[src/rtl/cc2420_spi_ctrl_if.sv]
// cc2420_spi_ctrl_if: command/response and SPI byte-engine signals of the CC2420 sequencer
interface cc2420_spi_ctrl_if;
  logic ReqValid, ReqReady;
  logic [1:0] ReqType;
  logic [5:0] ReqAddr;
  logic [15:0] ReqWData;
  logic RespValid;
  logic [15:0] RespData;
  logic [7:0] Status;
  logic Error, Busy;
  logic SpiInValid;
  logic [7:0] SpiIn;
  logic SpiInRequest, SpiNewData;
  logic [7:0] SpiOut;
  modport master (
    output ReqValid, ReqType, ReqAddr, ReqWData, SpiInRequest, SpiNewData, SpiOut,
    input ReqReady, RespValid, RespData, Status, Error, Busy, SpiInValid, SpiIn
  );
  modport slave (
    input ReqValid, ReqType, ReqAddr, ReqWData, SpiInRequest, SpiNewData, SpiOut,
    output ReqReady, RespValid, RespData, Status, Error, Busy, SpiInValid, SpiIn
  );
endinterface

[src/rtl/cc2420_spi_ctrl.sv]
// cc2420_spi_ctrl: expands strobe/register commands into CC2420 SPI byte frames
module cc2420_spi_ctrl #(
  parameter int TIMEOUT = 1024
) (
  input logic Clock,
  input logic Reset,
  cc2420_spi_ctrl_if.slave bus
);
  localparam int TW = TIMEOUT > 2 ? $clog2(TIMEOUT) : 1;
  typedef enum logic [1:0] {IDLE, XFER, DONE, ERR} state_t;
  state_t state, nextState;
  logic [1:0] reqType, txCnt, rxCnt, len;
  logic [5:0] addr;
  logic [15:0] wData;
  logic [7:0] statusShadow, dataHi, txByte, status;
  logic [15:0] respData;
  logic [TW-1:0] timer;
  logic isRead, handshake, inValid, accept, newData, lastRx, progress;
  always_comb begin
    isRead = reqType == 2'b10;
    len = reqType == 2'b00 ? 2'd1 : 2'd3;
    handshake = state == IDLE && bus.ReqValid;
    inValid = state == XFER && txCnt < len;
    accept = inValid && bus.SpiInRequest;
    newData = state == XFER && bus.SpiNewData && rxCnt < len;
    lastRx = newData && rxCnt + 2'd1 == len;
    progress = accept || newData;
    txByte = txCnt == 2'd0 ? {1'b0, isRead, addr} : isRead ? 8'h00 : txCnt == 2'd1 ? wData[15:8] : wData[7:0];
    nextState = state == IDLE ? (handshake ? (bus.ReqType == 2'b11 ? ERR : XFER) : IDLE)
              : state == XFER ? (lastRx ? DONE : (!progress && timer == TW'(TIMEOUT - 1)) ? ERR : XFER)
              : IDLE;
  end
  always_ff @(posedge Clock or posedge Reset)
    if (Reset) state <= IDLE;
    else state <= nextState;
  // Status/RespData load on the final received byte so they are already valid during DONE
  always_ff @(posedge Clock or posedge Reset)
    if (Reset) begin
      reqType <= '0;
      addr <= '0;
      wData <= '0;
      txCnt <= '0;
      rxCnt <= '0;
      timer <= '0;
      statusShadow <= '0;
      dataHi <= '0;
      status <= '0;
      respData <= '0;
    end else if (handshake) begin
      reqType <= bus.ReqType;
      addr <= bus.ReqAddr;
      wData <= bus.ReqWData;
      txCnt <= '0;
      rxCnt <= '0;
      timer <= '0;
    end else if (state == XFER) begin
      if (accept) txCnt <= txCnt + 2'd1;
      if (newData) rxCnt <= rxCnt + 2'd1;
      timer <= progress ? '0 : timer + TW'(1);
      if (newData && rxCnt == 2'd0) statusShadow <= bus.SpiOut;
      if (newData && rxCnt == 2'd1) dataHi <= bus.SpiOut;
      if (lastRx) status <= rxCnt == 2'd0 ? bus.SpiOut : statusShadow;
      if (lastRx && isRead) respData <= {dataHi, bus.SpiOut};
    end
  assign bus.ReqReady = state == IDLE;
  assign bus.Busy = state != IDLE;
  assign bus.RespValid = state == DONE;
  assign bus.Error = state == ERR;
  assign bus.SpiInValid = inValid;
  assign bus.SpiIn = inValid ? txByte : 8'h00;
  assign bus.Status = status;
  assign bus.RespData = respData;
endmodule
[src/flat_wrapper.sv]
// flat-port wrapper written by rule: the top's interface ports become plain ports
module cc2420_spi_ctrl_flat 
#(
  parameter int TIMEOUT = 1024
)
  (Clock, Reset, bus_ReqValid, bus_ReqType, bus_ReqAddr, bus_ReqWData, bus_SpiInRequest, bus_SpiNewData, bus_SpiOut, bus_ReqReady, bus_RespValid, bus_RespData, bus_Status, bus_Error, bus_Busy, bus_SpiInValid, bus_SpiIn);
  cc2420_spi_ctrl_if bus_i ();
  input logic Clock;
  input logic Reset;
  input wire logic [$bits(bus_i.ReqValid)-1:0] bus_ReqValid;
  input wire logic [$bits(bus_i.ReqType)-1:0] bus_ReqType;
  input wire logic [$bits(bus_i.ReqAddr)-1:0] bus_ReqAddr;
  input wire logic [$bits(bus_i.ReqWData)-1:0] bus_ReqWData;
  input wire logic [$bits(bus_i.SpiInRequest)-1:0] bus_SpiInRequest;
  input wire logic [$bits(bus_i.SpiNewData)-1:0] bus_SpiNewData;
  input wire logic [$bits(bus_i.SpiOut)-1:0] bus_SpiOut;
  output wire logic [$bits(bus_i.ReqReady)-1:0] bus_ReqReady;
  output wire logic [$bits(bus_i.RespValid)-1:0] bus_RespValid;
  output wire logic [$bits(bus_i.RespData)-1:0] bus_RespData;
  output wire logic [$bits(bus_i.Status)-1:0] bus_Status;
  output wire logic [$bits(bus_i.Error)-1:0] bus_Error;
  output wire logic [$bits(bus_i.Busy)-1:0] bus_Busy;
  output wire logic [$bits(bus_i.SpiInValid)-1:0] bus_SpiInValid;
  output wire logic [$bits(bus_i.SpiIn)-1:0] bus_SpiIn;
  assign bus_i.ReqValid = bus_ReqValid;
  assign bus_i.ReqType = bus_ReqType;
  assign bus_i.ReqAddr = bus_ReqAddr;
  assign bus_i.ReqWData = bus_ReqWData;
  assign bus_i.SpiInRequest = bus_SpiInRequest;
  assign bus_i.SpiNewData = bus_SpiNewData;
  assign bus_i.SpiOut = bus_SpiOut;
  assign bus_ReqReady = bus_i.ReqReady;
  assign bus_RespValid = bus_i.RespValid;
  assign bus_RespData = bus_i.RespData;
  assign bus_Status = bus_i.Status;
  assign bus_Error = bus_i.Error;
  assign bus_Busy = bus_i.Busy;
  assign bus_SpiInValid = bus_i.SpiInValid;
  assign bus_SpiIn = bus_i.SpiIn;
  cc2420_spi_ctrl #(.TIMEOUT(TIMEOUT)) u_core (.Clock(Clock), .Reset(Reset), .bus(bus_i));
endmodule
[config.mk]
export PLATFORM = asap7
export DESIGN_NAME = cc2420_spi_ctrl_flat
export DESIGN_NICKNAME = d
export VERILOG_FILES = /design/src/rtl/cc2420_spi_ctrl_if.sv /design/src/rtl/cc2420_spi_ctrl.sv /design/src/flat_wrapper.sv
export SDC_FILE = /design/constraint.sdc
export NUM_CORES = 1
export LEC_CHECK = 0
export ABC_AREA = 1
export BUFFER_PORTS_ARGS = -buffer_cell BUFx3_ASAP7_75t_R
export CORE_ASPECT_RATIO = 1.25
export CORE_UTILIZATION = 58
export CORNER = WC
export DETAILED_ROUTE_END_ITERATION = 6
export PLACE_DENSITY = 0.87
export RECOVER_POWER = 25
export SKIP_CTS_REPAIR_TIMING = 1
export SYNTH_ARGS = -nofsm -noshare
export SYNTH_HDL_FRONTEND = slang
export SYNTH_SLANG_ARGS = --single-unit
[constraint.sdc]
# times in ps, capacitances in fF
create_clock -name Clock -period 500 [get_ports Clock]
set_clock_uncertainty 5 [all_clocks]
set_input_delay 25 -clock Clock [delete_from_list [all_inputs] [get_ports Clock]]
set_output_delay 25 -clock Clock [all_outputs]
set_load 0.5 [all_outputs]
==> out/summary.txt, run 1 <==
CTS tree: done
GRT M2 Usage: 0.174
M2 Routed Length: 380 um
CP peak stage delay: 116 ps
synth unique cells: 30
Largest delay share family, worst path: flip-flops
Worst Path Required: 470 ps
worst reg2reg startpoint: u_core.state[1]
largest family of logic cells by synthesized area: simple AND/OR/NAND/NOR gates
post-route cell area: 83.3 sq um
Final setup viols: 0
Tcrit/Tclk final: 0.957
GRT Residual Overflow: 0
placed cells: 674
drt first-iter violations: 57
Buffers on Ports: 73
width of the die: 11.4 um
Starting Density: 0.592
Mapped Avg Cell Area: 0.146 sq um
CP startpoint: u_core.state[1]
crit-path cells: BUFx2, NAND2x1, NOR2x1, AND2x2, INVx3, AOI21x1, BUFx3
Synth Register Bits: 80
M4 Use GR: 0.0415
Worst path slowest cell: DFFASRHQNx1
area of the mapped netlist: 64.6 sq um
sum of net half-perimeters after detailed placement: 855 um
routed length on M4: 114 um
VDD IR max: 4.20 mV
fin crit period: 479 ps
row count: 43
IO Pins: 74
pwr dens: 9760 nW/um^2
compound-gate portion of the synthesized area: 0.159
Buf/Inv on CP: 3
failing checks: capacitance limit, slew limit
CP max FO: 6
DR pass1 iterations: 4
xor and xnor fraction of the mapped netlist area: 0.00993
ratio of cells with drive above 1 in the final layout: 0.325
Routed WL: 1.23 mm
Max-slew headroom: -1.33
gpl congestion: 0.545
most frequent cells in the layout: 89 x BUFx2, 80 x DFFASRHQNx1, 80 x TIEHIx1
TritonCTS Sinks: 80
Reg clk slew, reported paths: 34 ps
status: complete, but fails checks
M3 wire len: 695 um
Cell Count, Final, Fillers Out: 767
first-pass GRT wire length: 1.87 mm
Fmax: 2.09 GHz
CP Launch Type: flop
kind of critical path: reg -> out
Adder-Cell Fraction of Synth Area: 0
placed cell areas: 75.9 sq um
Hold WC Path Type: in -> reg
nets: 715
Routed WL per cell: 1.60 um
Worst Max-Slew Pin Slew: 744 ps
RSZ-0062 raised after global routing: no
Post-Syn Instances: 443
post-route ant nets: 0
critical path arrival: 449 ps
clk root buf: BUFx4
Max Cap Viol: 1
# fillers: 528
crit end category: primary output
Final Slew Violations: 58
Vias/cell: 5.99
Hold Fails Final Rpt: 0
Remaining DRCs: 0
simple-gate share of the synthesized area: 0.282
htree depth: 3
LEAKAGE: 773 nW
clock latency on the worst-skew pair: 91 ps
maximum clock insertion buffer count: 2
diode count: 0
most common cell after layout, fill and taps aside: BUFx2
Tot GR Track Use: 0.0897
gr busiest metal: M3
Core ar.: 109 sq um
Final Worst Setup Slack: 21.4 ps
sequential share of the synthesized area: 0.470
number of CTS-inserted buffers: 9
synth warn: 1
detailed-route via count: 4596
largest net degree at the start of global routing: 58
hold_sp: bus_ReqWData[5]
TNS Setup: 0 ps
number of global-route vias before repair: 4199
GR Util M3: 0.193
area of the die: 158 sq um
synth-to-layout area growth: 28.9%
Setup WS pre-CTS: 61.5 ps
overall die height: 13.8 um
worst paths after layout:
check | endpoint | slack (ps) | cells past startpoint
hold / removal | u_core.wData[5] | 5 | 4
max in group asynchronous | u_core.wData[3] | 62 | 4
setup reg to reg | u_core.wData[8] | 47 | 6
setup / recovery | bus_SpiIn[1] | 21 | 7
min in group asynchronous | u_core.wData[15] | 158 | 3
hold reg to reg | u_core.dataHi[0] | 77 | 1
area by class of cell:
type	count	area [sq um]	share of cell area
multi-input combinational	279	29.1	0.350
inverter	63	2.95	0.0354
tap	86	2.51	0.0301
sequential	80	30.3	0.364
clock buffer	14	1.52	0.0182
timing repair buffer	165	13.3	0.160
tie	80	3.50	0.0420
layer usage:
metal,share of wire,up-vias
M7,0,-
M6,0,0
M5,0.032,0
M4,0.093,43
M3,0.57,265
M2,0.31,2491
M1,-,1797
tightest hold or removal path, cell delays in order:
cell,delay [ps]
BUFx2,23
BUFx3,24
BUFx2,26
AO21x1,30
cells in the mapped netlist, drive strengths merged:
master | n | share of area
AND2 | 10 | 0.014
AND3 | 18 | 0.026
AND4 | 3 | 0.0047
AO21 | 46 | 0.062
AOI21 | 12 | 0.022
BUF | 20 | 0.034
DFFASRHQN | 80 | 0.47
INV | 63 | 0.045
NAND2 | 50 | 0.080
NAND3 | 20 | 0.050
NOR2 | 56 | 0.079
NOR3 | 3 | 0.0074
OA21 | 2 | 0.0032
OAI21 | 40 | 0.072
OR2 | 1 | 0.0014
OR3 | 14 | 0.019
TIEHI | 1 | 0.00068
XNOR2 | 1 | 0.0025
XOR2 | 3 | 0.0074
sequential cells by signal, indices dropped and copies added, names as in the netlist:
signal               count
u_core.bus.RespData     16
u_core.wData            16
u_core.timer            10
u_core.bus.Status        8
u_core.dataHi            8
u_core.statusShadow      8
u_core.addr              6
u_core.reqType           2
u_core.rxCnt             2
u_core.state             2
u_core.txCnt             2
kinds of logic after synthesis:
family                 Yosys count
XOR/XNOR                         4
buffers and inverters           83
AO/OA/AOI/OAI                  100
AND/OR/NAND/NOR                175
flip-flops                      80
other                            1
per-stage QoR:
stage	utilization	power (mW)	hold slack, ps
2_1_floorplan	-	0.621	28.7
3_3_place_gp	0.696	0.696	54.0
3_5_place_dp	0.696	0.704	54.3
4_1_cts	0.710	0.790	-49.9
5_1_grt	0.763	0.845	0.0485
6_report	0.763	0.813	5.45
report_power, final:
group,leakage (nW),switching [mW],internal (mW),total (mW)
registers,179,0.0519,0.234,0.286
logic,569,0.233,0.206,0.439
clock network,25.2,0.0458,0.0416,0.0874
No activity file was read; power rests on OpenSTA's default activity.
==> run 2: changes to the inputs <==
Settings changed: ABC_AREA 1 to unset, CAP_MARGIN set to 20, CORE_UTILIZATION 58 to 57.
==> run 2 against run 1 <==
Against the previous run:
- the flow finishes with violations (slew limit)
- non-clock buffer count fell by 11
- fmax is 0.12% higher
- wire length up 0.90%
- worst setup slack gained 0.56 ps
- critical path depth down 1
- power decreased by 6.8%
- sequential share of layout area grew 3.5 points
- global-route usage rose by 0.14 points
- combinational power is 15% lower
- via count shrank 5.1%
- critical endpoint is now bus_SpiIn[2]
==> out/summary.txt, run 2 <==
CP Depth: 6
Remaining DRCs: 0
sw frac: 0.339
row count: 41
clock latency on the worst-skew pair: 94 ps
area of the die: 146 sq um
Hold WS: 5.76 ps
Synth top cells by count: 80 x DFFASRHQNx1, 70 x OA21x2, 63 x NAND2x1, 36 x INVx1, 16 x NOR2x1
Synth Register Bits: 80
IO Pins: 74
ys flop type: DFFASRHQNx1
worst setup path endpoint: bus_SpiIn[2]
TNS Setup: 0 ps
r2r endpoint: u_core.timer[8]
Routed WL per cell: 1.80 um
Combinational Power Share: 0.494
TritonCTS Sinks: 80
gpl congestion: 0.537
Internal: 0.500 mW
synth unique cells: 34
status: complete, but fails checks
CP startpoint: u_core.txCnt[0]
asr flop ratio synth: 1.00
top cells by area, synth: DFFASRHQNx1 52%, OA21x2 12%, NAND2x1 9.5%, INVx1 2.7%, NOR2x1 2.4%
Fmax: 2.09 GHz
Vias/cell: 6.32
Starting Density: 0.585
nets: 641
DR pass1 iterations: 4
Tot GR Track Use: 0.0911
Tcrit/Tclk final: 0.956
Worst path slowest cell: DFFASRHQNx1
Post-Syn Instances: 383
VDD IR max: 3.48 mV
maximum clock insertion buffer count: 2
Synth area leader: DFFASRHQNx1
Final setup viols: 0
R2R cell count: 5
htree depth: 3
number of CTS-inserted buffers: 9
Hold WC Path Type: in -> reg
Reg power frac: 0.383
crit end category: primary output
Mapped Avg Cell Area: 0.151 sq um
diode count: 0
Final Slew Violations: 42
GRT Residual Overflow: 0
worst reg2reg startpoint: u_core.timer[1]
Buffers on Ports: 73
ratio of cells with drive above 1 in the final layout: 0.464
Largest delay share family, worst path: flip-flops
detailed-route via count: 4361
Hold Fails Final Rpt: 0
placed cell areas: 69.1 sq um
CP Launch Type: flop
clk root buf: BUFx4
Clk pwr share: 0.123
synth warn: 1
Reg clk slew, reported paths: 36 ps
sum of net half-perimeters after detailed placement: 775 um
RSZ-0062 raised after global routing: no
sequential share of the synthesized area: 0.523
setup slack, reg-to-reg: 57 ps
crit-path cells: BUFx2, OR3x1, OA21x2, OAI22x1, AND2x2, BUFx3
M2 Routed Length: 378 um
routed length on M4: 114 um
post-route ant nets: 0
Worst Max-Slew Pin Slew: 531 ps
M3 wire len: 707 um
LEAKAGE: 734 nW
number of global-route vias before repair: 3762
Switch Pwr: 0.257 mW
drt first-iter violations: 135
fin crit period: 478 ps
CP max FO: 8
Routed WL: 1.24 mm
critical path arrival: 448 ps
CP peak stage delay: 125 ps
kind of critical path: reg -> out
area of the mapped netlist: 58.0 sq um
pwr dens: 9980 nW/um^2
post-synth top area share: 0.523
failing checks: slew limit
width of the die: 11.0 um
post-route cell area: 75.9 sq um
synth-to-layout area growth: 30.8%
CTS tree: done
Worst Path Required: 470 ps
Core ar.: 99.2 sq um
most frequent cells in the layout: 80 x BUFx2, 80 x DFFASRHQNx1, 80 x TIEHIx1
largest net degree at the start of global routing: 50
first-pass GRT wire length: 1.75 mm
Max Cap Viol: 0
overall die height: 13.3 um
Buf/Inv on CP: 2
count leader, synth: DFFASRHQNx1
Max-slew headroom: -0.660
[run 2: logic make-up after synthesis]
kind of cell               count (synthesis)  synth area share
other                                      1          0.000754
DFF                                       80             0.523
adders and majority gates                  2           0.00452
AOI/OAI and AO/OA                        102             0.186
and+or+nand+nor                          133             0.210
buffers and inverters                     60            0.0623
xor gates and xnor gates                   5            0.0138
[run 2: stage by stage]
step,std cells,worst slack (ps),power (mW),util
2_1_floorplan,462,68.2,0.568,-
3_3_place_gp,604,72.1,0.646,0.697
3_5_place_dp,604,63.4,0.652,0.697
4_1_cts,619,25.2,0.743,0.714
5_1_grt,690,9.76,0.784,0.765
6_report,690,21.9,0.758,0.765
[run 2: worst min path at each step]
stage	from	endpoint	cells after the start
floorplan	bus_ReqWData[10]	u_core.wData[10]	1
global placement	bus_ReqWData[4]	u_core.wData[4]	2
detailed placement	bus_ReqWData[4]	u_core.wData[4]	2
CTS	bus_ReqAddr[4]	u_core.addr[4]	2
global route	bus_ReqAddr[0]	u_core.addr[0]	4
finish	bus_ReqAddr[0]	u_core.addr[0]	4
[run 2: power by group through the flow]
| stage | clock network [mW] | registers, mW | logic, mW |
|---|---|---|---|
| detailed placement | 0 | 0.292 | 0.360 |
| floorplan | 0 | 0.284 | 0.284 |
| CTS | 0.0927 | 0.288 | 0.362 |
| global placement | 0 | 0.291 | 0.355 |
| global route | 0.0981 | 0.294 | 0.392 |
| finish | 0.0933 | 0.290 | 0.374 |
[run 2: area by class of cell]
| class | count | area, sq um |
|---|---|---|
| sequential | 80 | 30.3 |
| multi-input combinational | 242 | 24.0 |
| fill | 453 | 23.3 |
| timing repair buffer | 154 | 12.3 |
| tie | 80 | 3.50 |
| tap | 82 | 2.39 |
| inverter | 37 | 1.63 |
| clock buffer | 13 | 1.52 |
| clock inverter | 2 | 0.160 |
[run 2: tightest hold or removal path, stage by stage]
cell    delay (ps)
BUFx2           23
BUFx3           24
BUFx2           26
OA21x2          35
[run 2: routing by layer]
layer,share of wire,track usage
M4,0.092,0.0287
M5,0.032,0.0371
M6,0,0
M7,0,0
M3,0.57,0.188
M2,0.30,0.195
==> run 3: changes to the inputs <==
Settings changed: CORE_UTILIZATION 57 to 52, PLACE_DENSITY 0.87 to 0.84.
Clock period 500 ps to 400 ps, I/O delays scaled along.
==> run 3 against run 2 <==
Against the previous run:
- the flow finishes with violations (slew limit, setup timing)
- via count up 5.8%
- non-clock buffer count up 60
- worst hold slack worse by 2.0 ps
- sequential share of layout area down 3.1 points
- die area up 8.0%
- critical endpoint unchanged
- register-to-register slack worse by 74 ps
- sequential power up 22%
- highest routed layer unchanged
==> out/summary.txt, run 3 (synthesized netlist as in run 2, its figures left out) <==
Tot GR Track Use: 0.0831
synth-to-layout area growth: 41.8%
Max Cap Viol: 0
GRT Residual Overflow: 0
fin crit period: 432 ps
# fillers: 478
row count: 43
VDD IR max: 5.39 mV
TritonCTS Sinks: 80
area of the die: 158 sq um
clock latency on the worst-skew pair: 93 ps
drt first-iter violations: 122
Tcrit/Tclk final: 1.08
post-route cell area: 82.3 sq um
area of the multi-input gates: 24.7 sq um
Hold WS: 3.74 ps
gpl congestion: 0.522
worst reg2reg startpoint: u_core.state[0]
Worst Path Required: 375 ps
Remaining DRCs: 0
LEAKAGE: 850 nW
overall die height: 13.8 um
Combinational Power Share: 0.536
width of the die: 11.4 um
final core area utilization: 0.754
CP startpoint: u_core.txCnt[1]
nets: 703
Vias/cell: 6.10
detailed-route via count: 4615
CTS tree: done
R2R cell count: 7
worst setup path endpoint: bus_SpiIn[2]
Cell Count, Final, Fillers Out: 757
sw frac: 0.335
Max-slew headroom: -0.741
kind of critical path: reg -> out
IO Pins: 74
sum of net half-perimeters after detailed placement: 771 um
Fmax: 2.32 GHz
pwr dens: 12400 nW/um^2
Routed WL: 1.30 mm
Buffers on Ports: 73
Internal: 0.677 mW
TNS Setup: -370 ps
Worst Max-Slew Pin Slew: 557 ps
Hold Fails Final Rpt: 0
Switch Pwr: 0.341 mW
status: complete, but fails checks
register area: 30.3 sq um
largest net degree at the start of global routing: 43
RSZ-0062 raised after global routing: yes
post-route ant nets: 0
setup slack, reg-to-reg: -17 ps
DR pass1 iterations: 4
Final setup viols: 23
critical path arrival: 407 ps
Worst Hold Depth: 4
most frequent cells in the layout: 122 x BUFx2, 81 x BUFx3, 80 x DFFASRHQNx1, 80 x TIEHIx1, 70 x OA21x2
crit end category: primary output
Clk pwr share: 0.117
Hold WC Path Type: in -> reg
CP Launch Type: flop
CP max FO: 9
Core ar.: 109 sq um
maximum clock insertion buffer count: 2
Reg clk slew, reported paths: 36 ps
clk root buf: BUFx4
Final Worst Setup Slack: -31.9 ps
Reg power frac: 0.347
placed cell areas: 70.7 sq um
r2r endpoint: u_core.timer[4]
Starting Density: 0.532
htree depth: 3
Routed WL per cell: 1.71 um
first-pass GRT wire length: 1.72 mm
Final Slew Violations: 43
failing checks: slew limit, setup timing
number of global-route vias before repair: 3836
most common cell after layout, fill and taps aside: BUFx2
diode count: 0
placed cells: 623
ratio of cells with drive above 1 in the final layout: 0.523
number of CTS-inserted buffers: 9
==> run 3: cell count changes in the layout (fill, tap and decap cells not counted), moves of 3 or more <==
cell,before,now
BUFx2,80,122
NAND2x2,0,4
BUFx8,3,0
AND2x4,2,5
BUFx6f,0,11
BUFx3,74,81
NAND2x1,63,60
==> run 3: power by group through the flow <==
stage | Combinational [mW] | Clock (mW) | Sequential, mW
floorplan | 0.357 | 0 | 0.354
global placement | 0.464 | 0 | 0.358
detailed placement | 0.468 | 0 | 0.359
CTS | 0.471 | 0.120 | 0.355
global route | 0.571 | 0.125 | 0.358
finish | 0.547 | 0.119 | 0.353
==> run 3: through the flow <==
step	total power [mW]	worst slack, ps
2_1_floorplan	0.711	-30.4
3_3_place_gp	0.821	4.56
3_5_place_dp	0.827	-0.491
4_1_cts	0.945	-80.6
5_1_grt	1.05	-43.6
6_report	1.02	-31.9
==> run 3: worst min-delay path by stage <==
stage                             endpoint             start
detailed placement         u_core.wData[6]   bus_ReqWData[6]
finish                     u_core.wData[0]   bus_ReqWData[0]
CTS                         u_core.addr[2]    bus_ReqAddr[2]
floorplan                 u_core.wData[10]  bus_ReqWData[10]
global placement          u_core.wData[14]  bus_ReqWData[14]
global route        u_core.bus.RespData[7]     bus_SpiOut[7]
==> run 3: final cells by class <==
| type | count | share of cell area |
|---|---|---|
| tap | 86 | 0.0305 |
| clock inverter | 3 | 0.00337 |
| multi-input combinational | 244 | 0.300 |
| sequential | 80 | 0.369 |
| inverter | 37 | 0.0207 |
| clock buffer | 13 | 0.0179 |
| tie | 80 | 0.0425 |
| timing repair buffer | 214 | 0.217 |
==> run 3: worst max-delay path: stages (launching register included) <==
cell and delay, ps:
DFFASRHQNx1 99, BUFx6f 41, INVx6 17, OR3x1 45, OA21x2 28, OAI22x1 22, AND2x2 37, BUFx3 24
==> run 3: layer usage <==
layer | wire length, um | GRT usage | vias up
M6 | 0 | 0 | 0
M5 | 42 | 0.0361 | 0
M4 | 113 | 0.0222 | 45
M2 | 412 | 0.178 | 2513
M1 | - | - | 1733
M7 | 0 | 0 | -
M3 | 729 | 0.172 | 324
